$ cat config.mk
export PLATFORM = asap7
export DESIGN_NAME = chip8_fetch
export DESIGN_NICKNAME = d
export VERILOG_FILES = /design/src/rtl/chip8_pkg.sv /design/src/rtl/chip8_pc_next.sv /design/src/rtl/chip8_fetch.sv
export SDC_FILE = /design/constraint.sdc
export NUM_CORES = 1
export LEC_CHECK = 0
export ABC_AREA = 0
export BUFFER_PORTS_ARGS = -buffer_cell BUFx4_ASAP7_75t_R
export CAP_MARGIN = 0
export CORE_MARGIN = 2
export CORE_UTILIZATION = 44
export CORNER = BC
export DETAILED_ROUTE_END_ITERATION = 8
export PLACE_DENSITY_LB_ADDON = 0.15
export SLEW_MARGIN = 25
export SYNTH_ARGS = -nofsm -noshare
export SYNTH_HDL_FRONTEND = slang
export SYNTH_HIERARCHICAL = 1
export SYNTH_MINIMUM_KEEP_SIZE = 0
export SYNTH_SLANG_ARGS = --single-unit
$ cat constraint.sdc
# times in ps, capacitances in fF
create_clock -name clk -period 310 [get_ports clk]
set_clock_uncertainty 5 [all_clocks]
set_input_delay 62 -clock clk [delete_from_list [all_inputs] [get_ports clk]]
set_output_delay 62 -clock clk [all_outputs]
set_load 5 [all_outputs]
$ cat src/rtl/chip8_pkg.sv
// Shared CHIP-8 core definitions: address/opcode widths, program base and fetch FSM states.
package chip8_pkg;

  localparam int unsigned ADDR_W = 12;
  localparam int unsigned OP_W   = 16;

  localparam logic [ADDR_W-1:0] PROG_BASE = 12'h200;

  typedef enum logic [2:0] {
    StIdle,
    StHi,
    StLo,
    StCap,
    StValid,
    StFault
  } fetch_state_e;

  // Address arithmetic wraps at the 4 KiB boundary by construction.
  function automatic logic [ADDR_W-1:0] addr_add(input logic [ADDR_W-1:0] a,
                                                 input logic [ADDR_W-1:0] n);
    return a + n;
  endfunction

endpackage

$ cat src/rtl/chip8_pc_next.sv
// Combinational next-PC mux: load beats skip beats step, all with 12-bit wrap.
module chip8_pc_next
  import chip8_pkg::*;
(
  input  logic [ADDR_W-1:0] pc,
  input  logic              load,
  input  logic [ADDR_W-1:0] load_addr,
  input  logic              skip,
  output logic [ADDR_W-1:0] pc_next
);

  always_comb begin
    if (load) begin
      pc_next = load_addr;
    end else if (skip) begin
      pc_next = addr_add(pc, ADDR_W'(4));
    end else begin
      pc_next = addr_add(pc, ADDR_W'(2));
    end
  end

endmodule

$ cat src/rtl/chip8_fetch.sv
// CHIP-8 instruction fetch: byte-wise reads from registered-read memory into 16-bit opcodes.
// Optional odd-target fault detection is enabled by defining CHIP8_FETCH_ALIGN_CHECK_EN.
module chip8_fetch
  import chip8_pkg::*;
#(
  parameter logic [ADDR_W-1:0] RESET_PC = PROG_BASE
) (
  input  logic              clk,
  input  logic              rst,
  input  logic              fetch_en,
  output logic [ADDR_W-1:0] mem_addr,
  input  logic [7:0]        mem_data,
  output logic              op_valid,
  input  logic              op_ready,
  output logic [OP_W-1:0]   opcode,
  output logic [ADDR_W-1:0] op_pc,
  input  logic              pc_load,
  input  logic [ADDR_W-1:0] pc_load_addr,
  input  logic              pc_skip,
  output logic              fault
);

  fetch_state_e      state_q;
  logic [ADDR_W-1:0] pc_q;
  logic [ADDR_W-1:0] op_pc_q;
  logic [7:0]        hi_q;
  logic [OP_W-1:0]   opcode_q;
  logic              op_valid_q;

  logic              accept;
  logic              load_bad;
  logic [ADDR_W-1:0] pc_accept;

  assign accept = op_valid_q & op_ready;

  chip8_pc_next u_pc_next (
    .pc        (pc_q),
    .load      (pc_load),
    .load_addr (pc_load_addr),
    .skip      (pc_skip),
    .pc_next   (pc_accept)
  );

`ifdef CHIP8_FETCH_ALIGN_CHECK_EN
  logic fault_q;

  assign load_bad = pc_load & pc_load_addr[0];

  always_ff @(posedge clk) begin
    if (rst) begin
      fault_q <= 1'b0;
    end else if (load_bad && state_q != StFault) begin
      fault_q <= 1'b1;
    end
  end

  assign fault = fault_q;
`else
  assign load_bad = 1'b0;
  assign fault    = 1'b0;
`endif

  // Low byte lives at pc+1 while the high byte is in flight and while it is captured.
  always_comb begin
    unique case (state_q)
      StLo, StCap: mem_addr = addr_add(pc_q, ADDR_W'(1));
      default:     mem_addr = pc_q;
    endcase
  end

  always_ff @(posedge clk) begin
    if (rst) begin
      state_q    <= StIdle;
      pc_q       <= RESET_PC;
      op_pc_q    <= RESET_PC;
      hi_q       <= 8'h00;
      opcode_q   <= '0;
      op_valid_q <= 1'b0;
    end else if (load_bad && state_q != StFault) begin
      // Misaligned redirect: freeze the PC and park until reset.
      state_q    <= StFault;
      op_valid_q <= 1'b0;
    end else if (accept) begin
      pc_q       <= pc_accept;
      op_valid_q <= 1'b0;
      state_q    <= fetch_en ? StHi : StIdle;
    end else if (pc_load && state_q != StFault) begin
      // Flush: drop any partial or held opcode and restart at the target.
      pc_q       <= pc_load_addr;
      op_valid_q <= 1'b0;
      state_q    <= fetch_en ? StHi : StIdle;
    end else begin
      case (state_q)
        StIdle: begin
          if (fetch_en) begin
            state_q <= StHi;
          end
        end
        StHi: begin
          state_q <= StLo;
        end
        StLo: begin
          hi_q    <= mem_data;
          state_q <= StCap;
        end
        StCap: begin
          opcode_q   <= {hi_q, mem_data};
          op_pc_q    <= pc_q;
          op_valid_q <= 1'b1;
          state_q    <= StValid;
        end
        StValid: begin
          state_q <= StValid;
        end
        StFault: begin
          state_q <= StFault;
        end
        default: begin
          state_q    <= StIdle;
          op_valid_q <= 1'b0;
        end
      endcase
    end
  end

  assign op_valid = op_valid_q;
  assign opcode   = opcode_q;
  assign op_pc    = op_pc_q;

endmodule

==> results of run 1 <==
-- where the power goes --
part	switching, mW	total [mW]	internal, mW	leakage [nW]
registers	0.00492	0.264	0.259	8.49
logic	0.0490	0.101	0.0522	26.4
clock network	0.0850	0.157	0.0724	0.799
-- cell usage after synthesis (all sizes together), types with 4 or more instances --
library cell and instances:
OAI21 6, INV 55, BUF 27, NAND2 4
AND3 21, OR3 45, XNOR2 11, OA211 48
XOR2 8, OR4 5, OA21 5, DFFHQN 52
AO21 34, OR2 4, AND2 15, AND4 4
-- per-stage QoR --
stage / instance area (um2) / setup TNS, ps / hold WS [ps] / total power [mW]
finish: 51.1 / 0 / 29.8 / 0.523
global route: 51.1 / -0.591 / 28.2 / 0.534
CTS: 50.7 / 0 / 29.5 / 0.523
detailed placement: 49.8 / 0 / 46.1 / 0.374
global placement: 49.8 / 0 / 46.2 / 0.374
floorplan: 43.1 / 0 / 40.7 / 0.349
-- state kept, by name, indices dropped and copies added (netlist names) --
name and flops:
opcode 16, op_pc 12, pc_q 12, hi_q 8, state_q 3, op_valid 1
-- layout make-up --
cell class | count | area share [%]
clock inverter | 1 | 0.200
tie | 1 | 0.0856
clock buffer | 7 | 1.71
sequential | 52 | 29.7
multi-input combinational | 218 | 44.8
tap | 72 | 4.11
inverter | 55 | 4.85
timing repair buffer | 74 | 14.6
-- path summary, 6_finish.rpt --
path	startpoint	endpoint	slack, ps
min	rst	pc_q[9]$_SDFFE_PP1P_	30
max	pc_q[2]$_SDFFE_PP0P_	mem_addr[9]	7
min reg2reg	op_pc[9]$_SDFFE_PP1P_	op_pc[9]$_SDFFE_PP1P_	46
max reg2reg	pc_q[1]$_SDFFE_PP0P_	pc_q[10]$_SDFFE_PP0P_	69
-- cell families after synthesis --
| family | count (synthesis) |
|---|---|
| AO/OA/AOI/OAI | 98 |
| XOR/XNOR | 19 |
| buffers and inverters | 82 |
| flip-flops | 52 |
| other | 1 |
| AND/OR/NAND/NOR | 101 |
-- critical path, stage by stage (launching register included) --
cell,delay [ps]
DFFHQNx1_ASAP7_75t_R,52
OR4x1_ASAP7_75t_R,28
OR4x2_ASAP7_75t_R,39
OR4x1_ASAP7_75t_R,32
XNOR2x1_ASAP7_75t_R,16
BUFx4_ASAP7_75t_R,23
-- timing repair --
action	in CTS	in global routing
hold buffers	0	0
setup buffers	0	4
gates resized for setup	0	1
setup endpoints to repair	0	2
-- layer usage --
metal  track usage (%)  up-vias  wire (um)
M2                12.6     1750        377
M6                   0        0          0
M1                   -     1309          -
M7                   0        -          0
M3                11.7      138        456
M4                2.09       36         68
M5                1.43        0         24
==> insert_results.sql, run 1 <==
INSERT INTO impl_metrics (metric_group, metric, value, unit) VALUES
('layout', 'layout.cells.most_common', 'BUFx4_ASAP7_75t_R', ''),
('clock_network', 'tritoncts_clock_tree', 'built', ''),
('logic_synthesis', 'post_synth_fa_ha_maj_area_fraction', '0', '%'),
('clock_network', 'cts.reportedPaths.clkPinSlew', '34', 'ps'),
('die', 'fp.dieH', '13.9', 'um'),
('logic_synthesis', 'synth_simple_gate_area_share', '21.3', '%'),
('worst_hold_path', 'min_path_cells', '2', ''),
('logic_synthesis', 'mappedNetlistNets', '379', ''),
('logic_synthesis', 'yosys-top-cells-area', 'DFFHQNx1_ASAP7_75t_R 35%, OA211x2_ASAP7_75t_R 13%, OR3x1_ASAP7_75t_R 8.9%', ''),
('grt', 'leftover_overflow_at_the_end_of_global_routing', '0', ''),
('logic_synthesis', 'synth_compound_gate_area_share', '24.5', '%'),
('logic_synthesis', 'synthesis.area', '43.1', 'um2'),
('layout', 'sequential_cell_area', '15.2', 'um2'),
('routing', 'dr.first_iter.drc_count', '78', ''),
('worst_setup_path', 'crit_arrival', '236', 'ps'),
('logic_synthesis', 'ys_seq_elements', '52', ''),
('pwr', 'static-leakage-power', '35.7', 'nW'),
('worst_setup_path', 'required', '243', 'ps'),
('logic_synthesis', 'yosysWarningCount', '33', ''),
('layout', 'mostFrequentLayoutCells', '66 x BUFx4_ASAP7_75t_R, 53 x INVx1_ASAP7_75t_R, 51 x DFFHQNx1_ASAP7_75t_R, 48 x OA211x2_ASAP7_75t_R, 44 x OR3x1_ASAP7_75t_R', ''),
('placement', 'gp_congestion', '0.533', ''),
('timing', 'hold_viol_final', '0', ''),
('die', 'die_span_in_x', '13.9', 'um'),
('outcome', 'status', 'finished, final reports clean', ''),
('layout', 'final_core_utilization', '53.5', '%'),
('clock_network', 'cts_inserted_buffers', '5', ''),
('timing', 'postLayoutSetupSlackWorst', '7.14', 'ps'),
('die', 'ioPinCount', '68', ''),
('die', 'initial_core_util', '45.1', '%'),
('logic_synthesis', 'proportion_of_register_bits_with_asynchronous_set_or_reset_after_synthesis', '0', '%'),
('job', 'timing.max_cap.violations', '0', ''),
('logic_synthesis', 'netlist.area_leader.share', '35.2', '%'),
('timing', 'finalWorstPathRequiredPeriod', '303', 'ps'),
('grt', 'grt_max_degree', '36', ''),
('timing', 'worst-slew-pin-transition', '80.9', 'ps'),
('layout', 'fraction_of_final_layout_cells_with_drive_strength_greater_than_1', '43.9', '%'),
('layout', 'number_of_standard_cells_in_the_layout_taps_in_and_fillers_out', '480', ''),
('clock_network', 'clock_sinks', '52', ''),
('logic_synthesis', 'synth_seq_area_share', '35.2', '%'),
('worst_setup_path', 'setup.worst_path.end_class', 'primary output', ''),
('logic_synthesis', 'yosys.cell_types.count', '36', ''),
('routing', 'first_pass_iters', '2', ''),
('routing', 'avgRoutedWirePerCell', '1.93', 'um'),
('routing', 'via_per_inst', '6.74', ''),
('worst_setup_path', 'cp_max_fo', '6', ''),
('routing', 'antenna_left', '0', ''),
('worst_hold_path', 'min_path_type', 'in2reg', ''),
('timing', 'fmax', '3300', 'MHz'),
('placement', 'numPortBuffers', '66', ''),
('layout', 'multi_input_combinational_cell_area', '22.9', 'um2'),
('clock_network', 'clk_path_buf_depth', '2', ''),
('grt', 'global_route.usage.total', '5.76', '%'),
('clock_network', 'h-tree-depth', '2', ''),
('placement', 'post-place-ws', '56.1', 'ps'),
('clock_network', 'cts_root_buf', 'BUFx2_ASAP7_75t_R', ''),
('grt', 'grt_first_pass_wirelength', '1480', 'um'),
('timing', 'slew-limit-headroom', '74.7', '%'),
('logic_synthesis', 'cells_after_synth', '353', ''),
('grt', 'number_of_global_route_vias_before_repair', '2896', ''),
('timing', 'final-max-slew-violation-count', '0', ''),
('die', 'core-area', '95.5', 'um2'),
('clock_network', 'clock_latency', '43', 'ps'),
('routing', 'drcViolationCount', '0', ''),
('placement', 'place.detailed.instances', '468', ''),
('logic_synthesis', 'synth_area_per_cell', '0.122', 'um2'),
('placement', 'dp_hpwl', '720', 'um'),
('logic_synthesis', 'largest_family_of_logic_cells_by_synthesized_area', 'compound AO/OA/AOI/OAI gates', ''),
('routing', 'drt-total-wl', '927', 'um'),
('layout', 'design.final.nets', '433', ''),
('layout', 'fillers', '551', ''),
('layout', 'num_antenna_cells', '0', '');
Power figures use the tool's default switching activity.
==> run 2, diff against run 1 <==
- ABC_AREA: 0 -> 1
- CORE_UTILIZATION: 44 -> 50
==> run 2 against run 1 <==
Setup slack gained 8.4 ps; highest routed layer unchanged; wire length grew 9.0%; register-to-register slack gained 3 ps; power grew 8.7%; non-clock buffer count shrank 3; largest cell class unchanged; via count grew 8.8%; clock power grew 17%; sequential share of layout area shrank 4.6 points; core utilization grew 6.2 points; clock-buffer cell count is the same; first-iteration DRC count shrank 13%.
==> insert_results.sql, run 2 <==
INSERT INTO impl_metrics (metric_group, metric, value, unit) VALUES
('outcome', 'status', 'finished, final reports clean', ''),
('logic_synthesis', 'synth_commonest_cells', '60 x INVx1_ASAP7_75t_R, 52 x DFFHQNx1_ASAP7_75t_R, 41 x AOI21x1_ASAP7_75t_R, 41 x OAI21x1_ASAP7_75t_R, 39 x NAND3x1_ASAP7_75t_R', ''),
('worst_setup_path', 'cp-startpoint', 'state_q[1]$_SDFFE_PP0P_', ''),
('layout', 'finalInstanceArea', '60.6', 'um2'),
('logic_synthesis', 'synth_seq_area_share', '28.8', '%'),
('timing', 'final-max-slew-violation-count', '0', ''),
('die', 'fp.dieArea', '203', 'um2'),
('placement', 'post-place-ws', '62.9', 'ps'),
('clock_network', 'clock_sinks', '52', ''),
('grt', 'grt_util_m4', '2.57', '%'),
('logic_synthesis', 'netlist.area_leader.share', '28.8', '%'),
('grt', 'global_route.usage.total', '5.93', '%'),
('worst_setup_path', 'criticalPathCategory', 'reg2out', ''),
('die', 'initial_core_util', '51.9', '%'),
('grt', 'leftover_overflow_at_the_end_of_global_routing', '0', ''),
('placement', 'placedInstanceArea', '59.2', 'um2'),
('logic_synthesis', 'synthMostInstantiatedCell', 'INVx1_ASAP7_75t_R', ''),
('logic_synthesis', 'cells_after_synth', '425', ''),
('logic_synthesis', 'mappedNetlistNets', '451', ''),
('pwr', 'irDropWorstVdd', '4080', 'uV'),
('clock_network', 'cts_root_buf', 'BUFx2_ASAP7_75t_R', ''),
('job', 'timing.max_cap.violations', '0', ''),
('worst_hold_path', 'timing.hold.worst.start', 'fetch_en', ''),
('logic_synthesis', 'yosys-top-cells-area', 'DFFHQNx1_ASAP7_75t_R 29%, NAND3x1_ASAP7_75t_R 12%, AOI21x1_ASAP7_75t_R 9.1%', ''),
('worst_setup_path', 'crit_arrival', '227', 'ps'),
('placement', 'numPortBuffers', '66', ''),
('logic_synthesis', 'synthesis.area', '52.6', 'um2'),
('grt', 'grt_busiest_layer', 'M2', ''),
('clock_network', 'cts.reportedPaths.clkPinSlew', '39', 'ps'),
('logic_synthesis', 'yosys.cell_types.count', '32', ''),
('routing', 'dr.first_iter.drc_count', '68', ''),
('die', 'die_span_in_x', '14.3', 'um'),
('timing', 'rsz0062_at_grt', 'false', ''),
('routing', 'dr_total_vias', '3516', ''),
('worst_setup_path', 'cp_max_fo', '5', ''),
('routing', 'via_per_inst', '6.38', ''),
('logic_synthesis', 'ys_seq_elements', '52', ''),
('die', 'rows', '37', ''),
('layout', 'design.final.nets', '502', ''),
('grt', 'grt_first_pass_wirelength', '1640', 'um'),
('timing', 'timing.hold.ws', '27.9', 'ps'),
('clock_network', 'clk_path_buf_depth', '2', ''),
('layout', 'largest_register_ff_count', '16', ''),
('grt', 'grt.m3_usage', '11.9', '%'),
('clock_network', 'tritoncts_clock_tree', 'built', ''),
('layout', 'num_antenna_cells', '0', ''),
('layout', 'synthesis_to_finish_area_growth', '15.2', '%'),
('timing', 'hold_viol_final', '0', ''),
('timing', 'worst-slew-pin-transition', '135', 'ps'),
('logic_synthesis', 'netlist.top_cell.by_area', 'DFFHQNx1_ASAP7_75t_R', ''),
('logic_synthesis', 'synth-main-ff-cell', 'DFFHQNx1_ASAP7_75t_R', ''),
('worst_setup_path', 'critical_path.reg2reg.startpoint', 'pc_q[5]$_SDFFE_PP0P_', ''),
('worst_hold_path', 'min_path_type', 'in2reg', ''),
('logic_synthesis', 'yosysWarningCount', '33', ''),
('pwr', 'design_power_total', '0.568', 'mW'),
('timing', 'fmax', '3400', 'MHz'),
('clock_network', 'cts_inserted_buffers', '5', ''),
('logic_synthesis', 'proportion_of_register_bits_with_asynchronous_set_or_reset_after_synthesis', '0', '%'),
('timing', 'finalWorstPathRequiredPeriod', '294', 'ps'),
('pwr', 'static-leakage-power', '37.9', 'nW'),
('clock_network', 'h-tree-depth', '2', ''),
('placement', 'gp_congestion', '0.549', ''),
('pwr', 'power_per_cell_area', '9380', 'mW/mm2'),
('logic_synthesis', 'synth_area_per_cell', '0.124', 'um2'),
('worst_setup_path', 'required', '243', 'ps'),
('routing', 'avgRoutedWirePerCell', '1.83', 'um'),
('grt', 'grt_use_m2', '13.1', '%'),
('timing', 'tns', '0', 'ps'),
('timing', 'postLayoutSetupSlackWorst', '15.6', 'ps'),
('routing', 'drt-total-wl', '1010', 'um'),
('worst_setup_path', 'critical_path.startpoint_type', 'flip-flop', ''),
('placement', 'dp_hpwl', '773', 'um'),
('die', 'fp.dieH', '14.3', 'um'),
('layout', 'layout.cells.most_common', 'BUFx4_ASAP7_75t_R', ''),
('die', 'core-area', '101', 'um2'),
('timing', 'period_utilization_post_route', '95.0', '%'),
('timing', 'slew-limit-headroom', '57.7', '%'),
('die', 'ioPinCount', '68', ''),
('worst_setup_path', 'setup.worst_path.end_class', 'primary output', ''),
('clock_network', 'clock_latency', '44', 'ps'),
('layout', 'fraction_of_final_layout_cells_with_drive_strength_greater_than_1', '28.1', '%'),
('grt', 'grt_max_degree', '50', ''),
('routing', 'drcViolationCount', '0', ''),
('layout', 'mostFrequentLayoutCells', '66 x BUFx4_ASAP7_75t_R, 60 x INVx1_ASAP7_75t_R, 51 x DFFHQNx1_ASAP7_75t_R, 41 x AOI21x1_ASAP7_75t_R, 41 x OAI21x1_ASAP7_75t_R', ''),
('routing', 'antenna_left', '0', ''),
('grt', 'number_of_global_route_vias_before_repair', '3281', ''),
('routing', 'first_pass_iters', '3', ''),
('timing', 'setup-violations-final', '0', '');
[run 2: changes by cell type after synthesis, sizes merged, moves of 8 or more]
cell and change:
INV +14, NAND3 +40, OAI21 +35, AND3 -8, XNOR2 -9, NAND2 +22
AOI21 +39, OA211 -48, OR3 -44, NOR2 +33
[run 2: report_power, final]
group / total, mW / switching, mW / internal, mW
Sequential: 0.266 / 0.00743 / 0.258
Combinational: 0.118 / 0.0696 / 0.0485
Clock: 0.184 / 0.0930 / 0.0914
[run 2: path summary, 6_finish.rpt]
check,to,depth (start not counted),slack (ps)
worst max-delay path,mem_addr[10],7,16
worst min register to register,op_pc[11]$_SDFFE_PP0P_,3,40
worst max register to register,pc_q[8]$_SDFFE_PP0P_,10,72
worst min-delay path,state_q[0]$_SDFFE_PP0P_,3,28
[run 2: through the flow]
stage,util [%],cells
after detailed placement,58.4,543
after floorplan,-,425
after CTS,59.7,551
after global placement,58.4,543
after global routing,59.7,551
final,59.7,551
[run 2: layer usage]
layer | vias to the layer above | routed length (um) | share of wire [%]
M7 | - | 0 | 0
M6 | 0 | 0 | 0
M5 | 0 | 28 | 2.8
M4 | 38 | 80 | 7.9
M3 | 130 | 490 | 49
M2 | 1887 | 412 | 41
M1 | 1461 | - | -
[run 2: repair_timing]
item,CTS,global route
gates resized for setup,0,1
hold buffers,0,0
setup endpoints to repair,0,2
hold endpoints to repair,0,0
setup buffers,0,0
[run 2: critical path, cell delays in order (launching register included)]
cell	delay (ps)
DFFHQNx2_ASAP7_75t_R	62
INVx3_ASAP7_75t_R	14
NAND2x2_ASAP7_75t_R	15
INVx1_ASAP7_75t_R	17
AND3x1_ASAP7_75t_R	22
NAND2x1_ASAP7_75t_R	8
XOR2x2_ASAP7_75t_R	24
BUFx4_ASAP7_75t_R	21
[run 2: kinds of logic after synthesis]
group | synth area share, %
flip-flops | 28.8
XOR/XNOR | 4.63
other | 0.0832
AND/OR/NAND/NOR | 29.4
buffers and inverters | 11.3
AO/OA/AOI/OAI | 25.7
[run 2: area by class of cell]
| cell class | count | area (um2) |
|---|---|---|
| clock buffer | 7 | 1.04 |
| clock inverter | 1 | 0.321 |
| fill | 573 | 40.9 |
| inverter | 69 | 3.16 |
| multi-input combinational | 276 | 31.4 |
| sequential | 52 | 15.2 |
| tap | 74 | 2.16 |
| tie | 1 | 0.0437 |
| timing repair buffer | 71 | 7.23 |
==> run 3, diff against run 2 <==
- GPL_ROUTABILITY_DRIVEN: unset -> 0
- clock period: 310 -> 300 ps (I/O delays scaled with it)
==> run 3 against run 2 <==
Flip-flop and latch count is the same; critical path depth shrank 1; wire length grew 0.89%; clock power shrank 32%; setup slack lost 1.6 ps; critical endpoint is now mem_addr[11].
==> insert_results.sql, run 3 (synthesis results as in run 2) <==
INSERT INTO impl_metrics (metric_group, metric, value, unit) VALUES
('worst_setup_path', 'cp_top_family', 'simple AND/OR/NAND/NOR gates', ''),
('pwr', 'design_power_total', '0.523', 'mW'),
('worst_setup_path', 'criticalPathCategory', 'reg2out', ''),
('clock_network', 'clock_sinks', '52', ''),
('worst_setup_path', 'critical_path.most_common_cell', 'NOR2x1_ASAP7_75t_R', ''),
('timing', 'period_utilization_post_route', '95.3', '%'),
('layout', 'design.final.nets', '503', ''),
('worst_setup_path', 'timing.critical_path.slowest_cell_delay', '55', 'ps'),
('layout', 'largest_register_ff_count', '16', ''),
('timing', 'worst-slew-pin-transition', '150', 'ps'),
('placement', 'dp_hpwl', '762', 'um'),
('die', 'core-area', '101', 'um2'),
('die', 'ioPinCount', '68', ''),
('routing', 'dr.first_iter.drc_count', '85', ''),
('layout', 'fillers', '594', ''),
('clock_network', 'cts.reportedPaths.clkPinSlew', '39', 'ps'),
('worst_setup_path', 'setup.worst_path.end_class', 'primary output', ''),
('worst_setup_path', 'required', '235', 'ps'),
('timing', 'tns', '0', 'ps'),
('worst_setup_path', 'critical_path.startpoint_type', 'flip-flop', ''),
('clock_network', 'h-tree-depth', '2', ''),
('grt', 'global_route.usage.total', '6.11', '%'),
('layout', 'mostFrequentLayoutCells', '66 x BUFx4_ASAP7_75t_R, 60 x INVx1_ASAP7_75t_R, 51 x DFFHQNx1_ASAP7_75t_R, 41 x AOI21x1_ASAP7_75t_R, 41 x OAI21x1_ASAP7_75t_R', ''),
('routing', 'drt-total-wl', '1020', 'um'),
('placement', 'place.detailed.instances', '543', ''),
('layout', 'fraction_of_final_layout_cells_with_drive_strength_greater_than_1', '28.2', '%'),
('timing', 'fmax', '3500', 'MHz'),
('layout', 'multi_input_combinational_cell_area', '31.4', 'um2'),
('grt', 'grt_use_m2', '13.6', '%'),
('pwr', 'power_per_cell_area', '8710', 'mW/mm2'),
('grt', 'grt_busiest_layer', 'M2', ''),
('worst_setup_path', 'crit_arrival', '221', 'ps'),
('timing', 'rsz0062_at_grt', 'false', ''),
('grt', 'leftover_overflow_at_the_end_of_global_routing', '0', ''),
('routing', 'first_pass_iters', '3', ''),
('pwr', 'static-leakage-power', '37.6', 'nW'),
('grt', 'grt_util_m4', '2.27', '%'),
('die', 'fp.dieH', '14.3', 'um'),
('clock_network', 'cts_root_buf', 'BUFx2_ASAP7_75t_R', ''),
('grt', 'grt.m3_usage', '12.3', '%'),
('job', 'timing.max_cap.violations', '0', ''),
('routing', 'dr_total_vias', '3522', ''),
('timing', 'slew-limit-headroom', '53.0', '%'),
('clock_network', 'clock_latency', '46', 'ps'),
('routing', 'via_per_inst', '6.38', ''),
('grt', 'grt_max_degree', '36', ''),
('worst_setup_path', 'cp_max_fo', '4', ''),
('worst_setup_path', 'worstPathBufferInverterCount', '1', ''),
('timing', 'finalWorstPathRequiredPeriod', '286', 'ps'),
('timing', 'timing.hold.ws', '25.9', 'ps'),
('clock_network', 'clk_path_buf_depth', '2', ''),
('placement', 'numPortBuffers', '66', ''),
('die', 'initial_core_util', '51.9', '%'),
('grt', 'number_of_global_route_vias_before_repair', '3401', ''),
('worst_setup_path', 'cp_slowest_cell', 'DFFHQNx1_ASAP7_75t_R', ''),
('outcome', 'status', 'finished, final reports clean', ''),
('die', 'rows', '37', ''),
('die', 'die_span_in_x', '14.3', 'um'),
('routing', 'antenna_left', '0', ''),
('routing', 'avgRoutedWirePerCell', '1.85', 'um'),
('timing', 'setup-violations-final', '0', ''),
('layout', 'layout.cells.most_common', 'BUFx4_ASAP7_75t_R', ''),
('clock_network', 'tritoncts_clock_tree', 'built', ''),
('worst_setup_path', 'worstPathCellList', 'NOR2x1 > NAND2x1 > NOR2x1 > NAND3x1 > XOR2x2 > BUFx4', ''),
('layout', 'num_antenna_cells', '0', ''),
('timing', 'final-max-slew-violation-count', '0', ''),
('timing', 'hold_viol_final', '0', ''),
('layout', 'number_of_standard_cells_in_the_layout_taps_in_and_fillers_out', '552', ''),
('routing', 'drcViolationCount', '0', ''),
('worst_hold_path', 'min_path_type', 'in2reg', ''),
('grt', 'grt_first_pass_wirelength', '1690', 'um'),
('layout', 'sequential_cell_area', '15.2', 'um2'),
('die', 'fp.dieArea', '203', 'um2'),
('pwr', 'irDropWorstVdd', '2450', 'uV'),
('layout', 'synthesis_to_finish_area_growth', '14.2', '%'),
('clock_network', 'cts_inserted_buffers', '5', '');
-- run 3: cell types whose count changed in the layout (fill, tap and decap cells not counted), sizes merged --
cell | before | now
INV | 69 | 71
CKINVDC | 1 | 0
-- run 3: metal layers --
layer	up-vias	wire length (um)
M6	0	0
M7	-	0
M1	1463	-
M3	135	500
M4	37	75
M5	0	30
M2	1887	413
-- run 3: final timing paths --
path                          startpoint                       to  slack, ps  cells past startpoint
hold reg to reg   op_pc[11]$_SDFFE_PP0P_   op_pc[11]$_SDFFE_PP0P_         40                      3
setup reg to reg    pc_q[1]$_SDFFE_PP0P_     pc_q[7]$_SDFFE_PP0P_         58                     10
hold / removal                  fetch_en  state_q[0]$_SDFFE_PP0P_         26                      3
setup / recovery    pc_q[1]$_SDFFE_PP0P_             mem_addr[11]         14                      6
-- run 3: report_power, final --
group	total, mW	internal, mW	switching, mW
clock network	0.125	0.0328	0.0926
logic	0.123	0.0506	0.0726
registers	0.274	0.267	0.00748
total	0.523	0.350	0.173
-- run 3: worst min-delay path: stages --
cell	delay, ps
BUFx4_ASAP7_75t_R	16
AOI21x1_ASAP7_75t_R	6
NOR2x1_ASAP7_75t_R	8
-- run 3: what timing repair did --
action	in CTS	in global routing
setup endpoints to repair	0	8
gates resized for setup	0	1
setup buffers	0	1
hold buffers	0	0
-- run 3: area by class of cell --
| type | instances | area share, % |
|---|---|---|
| clock buffer | 6 | 0.729 |
| clock inverter | 2 | 0.316 |
| inverter | 69 | 5.27 |
| multi-input combinational | 276 | 52.4 |
| sequential | 52 | 25.3 |
| tap | 74 | 3.59 |
| tie | 1 | 0.0729 |
| timing repair buffer | 72 | 12.4 |
-- run 3: through the flow --
stage / area, um2 / util (%) / setup slack (ps)
final: 60.0 / 59.2 / 14.0
after global routing: 60.0 / 59.2 / 2.02
after CTS: 59.9 / 59.1 / 0.825
after detailed placement: 59.3 / 58.5 / 56.2
after global placement: 59.3 / 58.5 / 58.9
after floorplan: 52.6 / - / 76.7
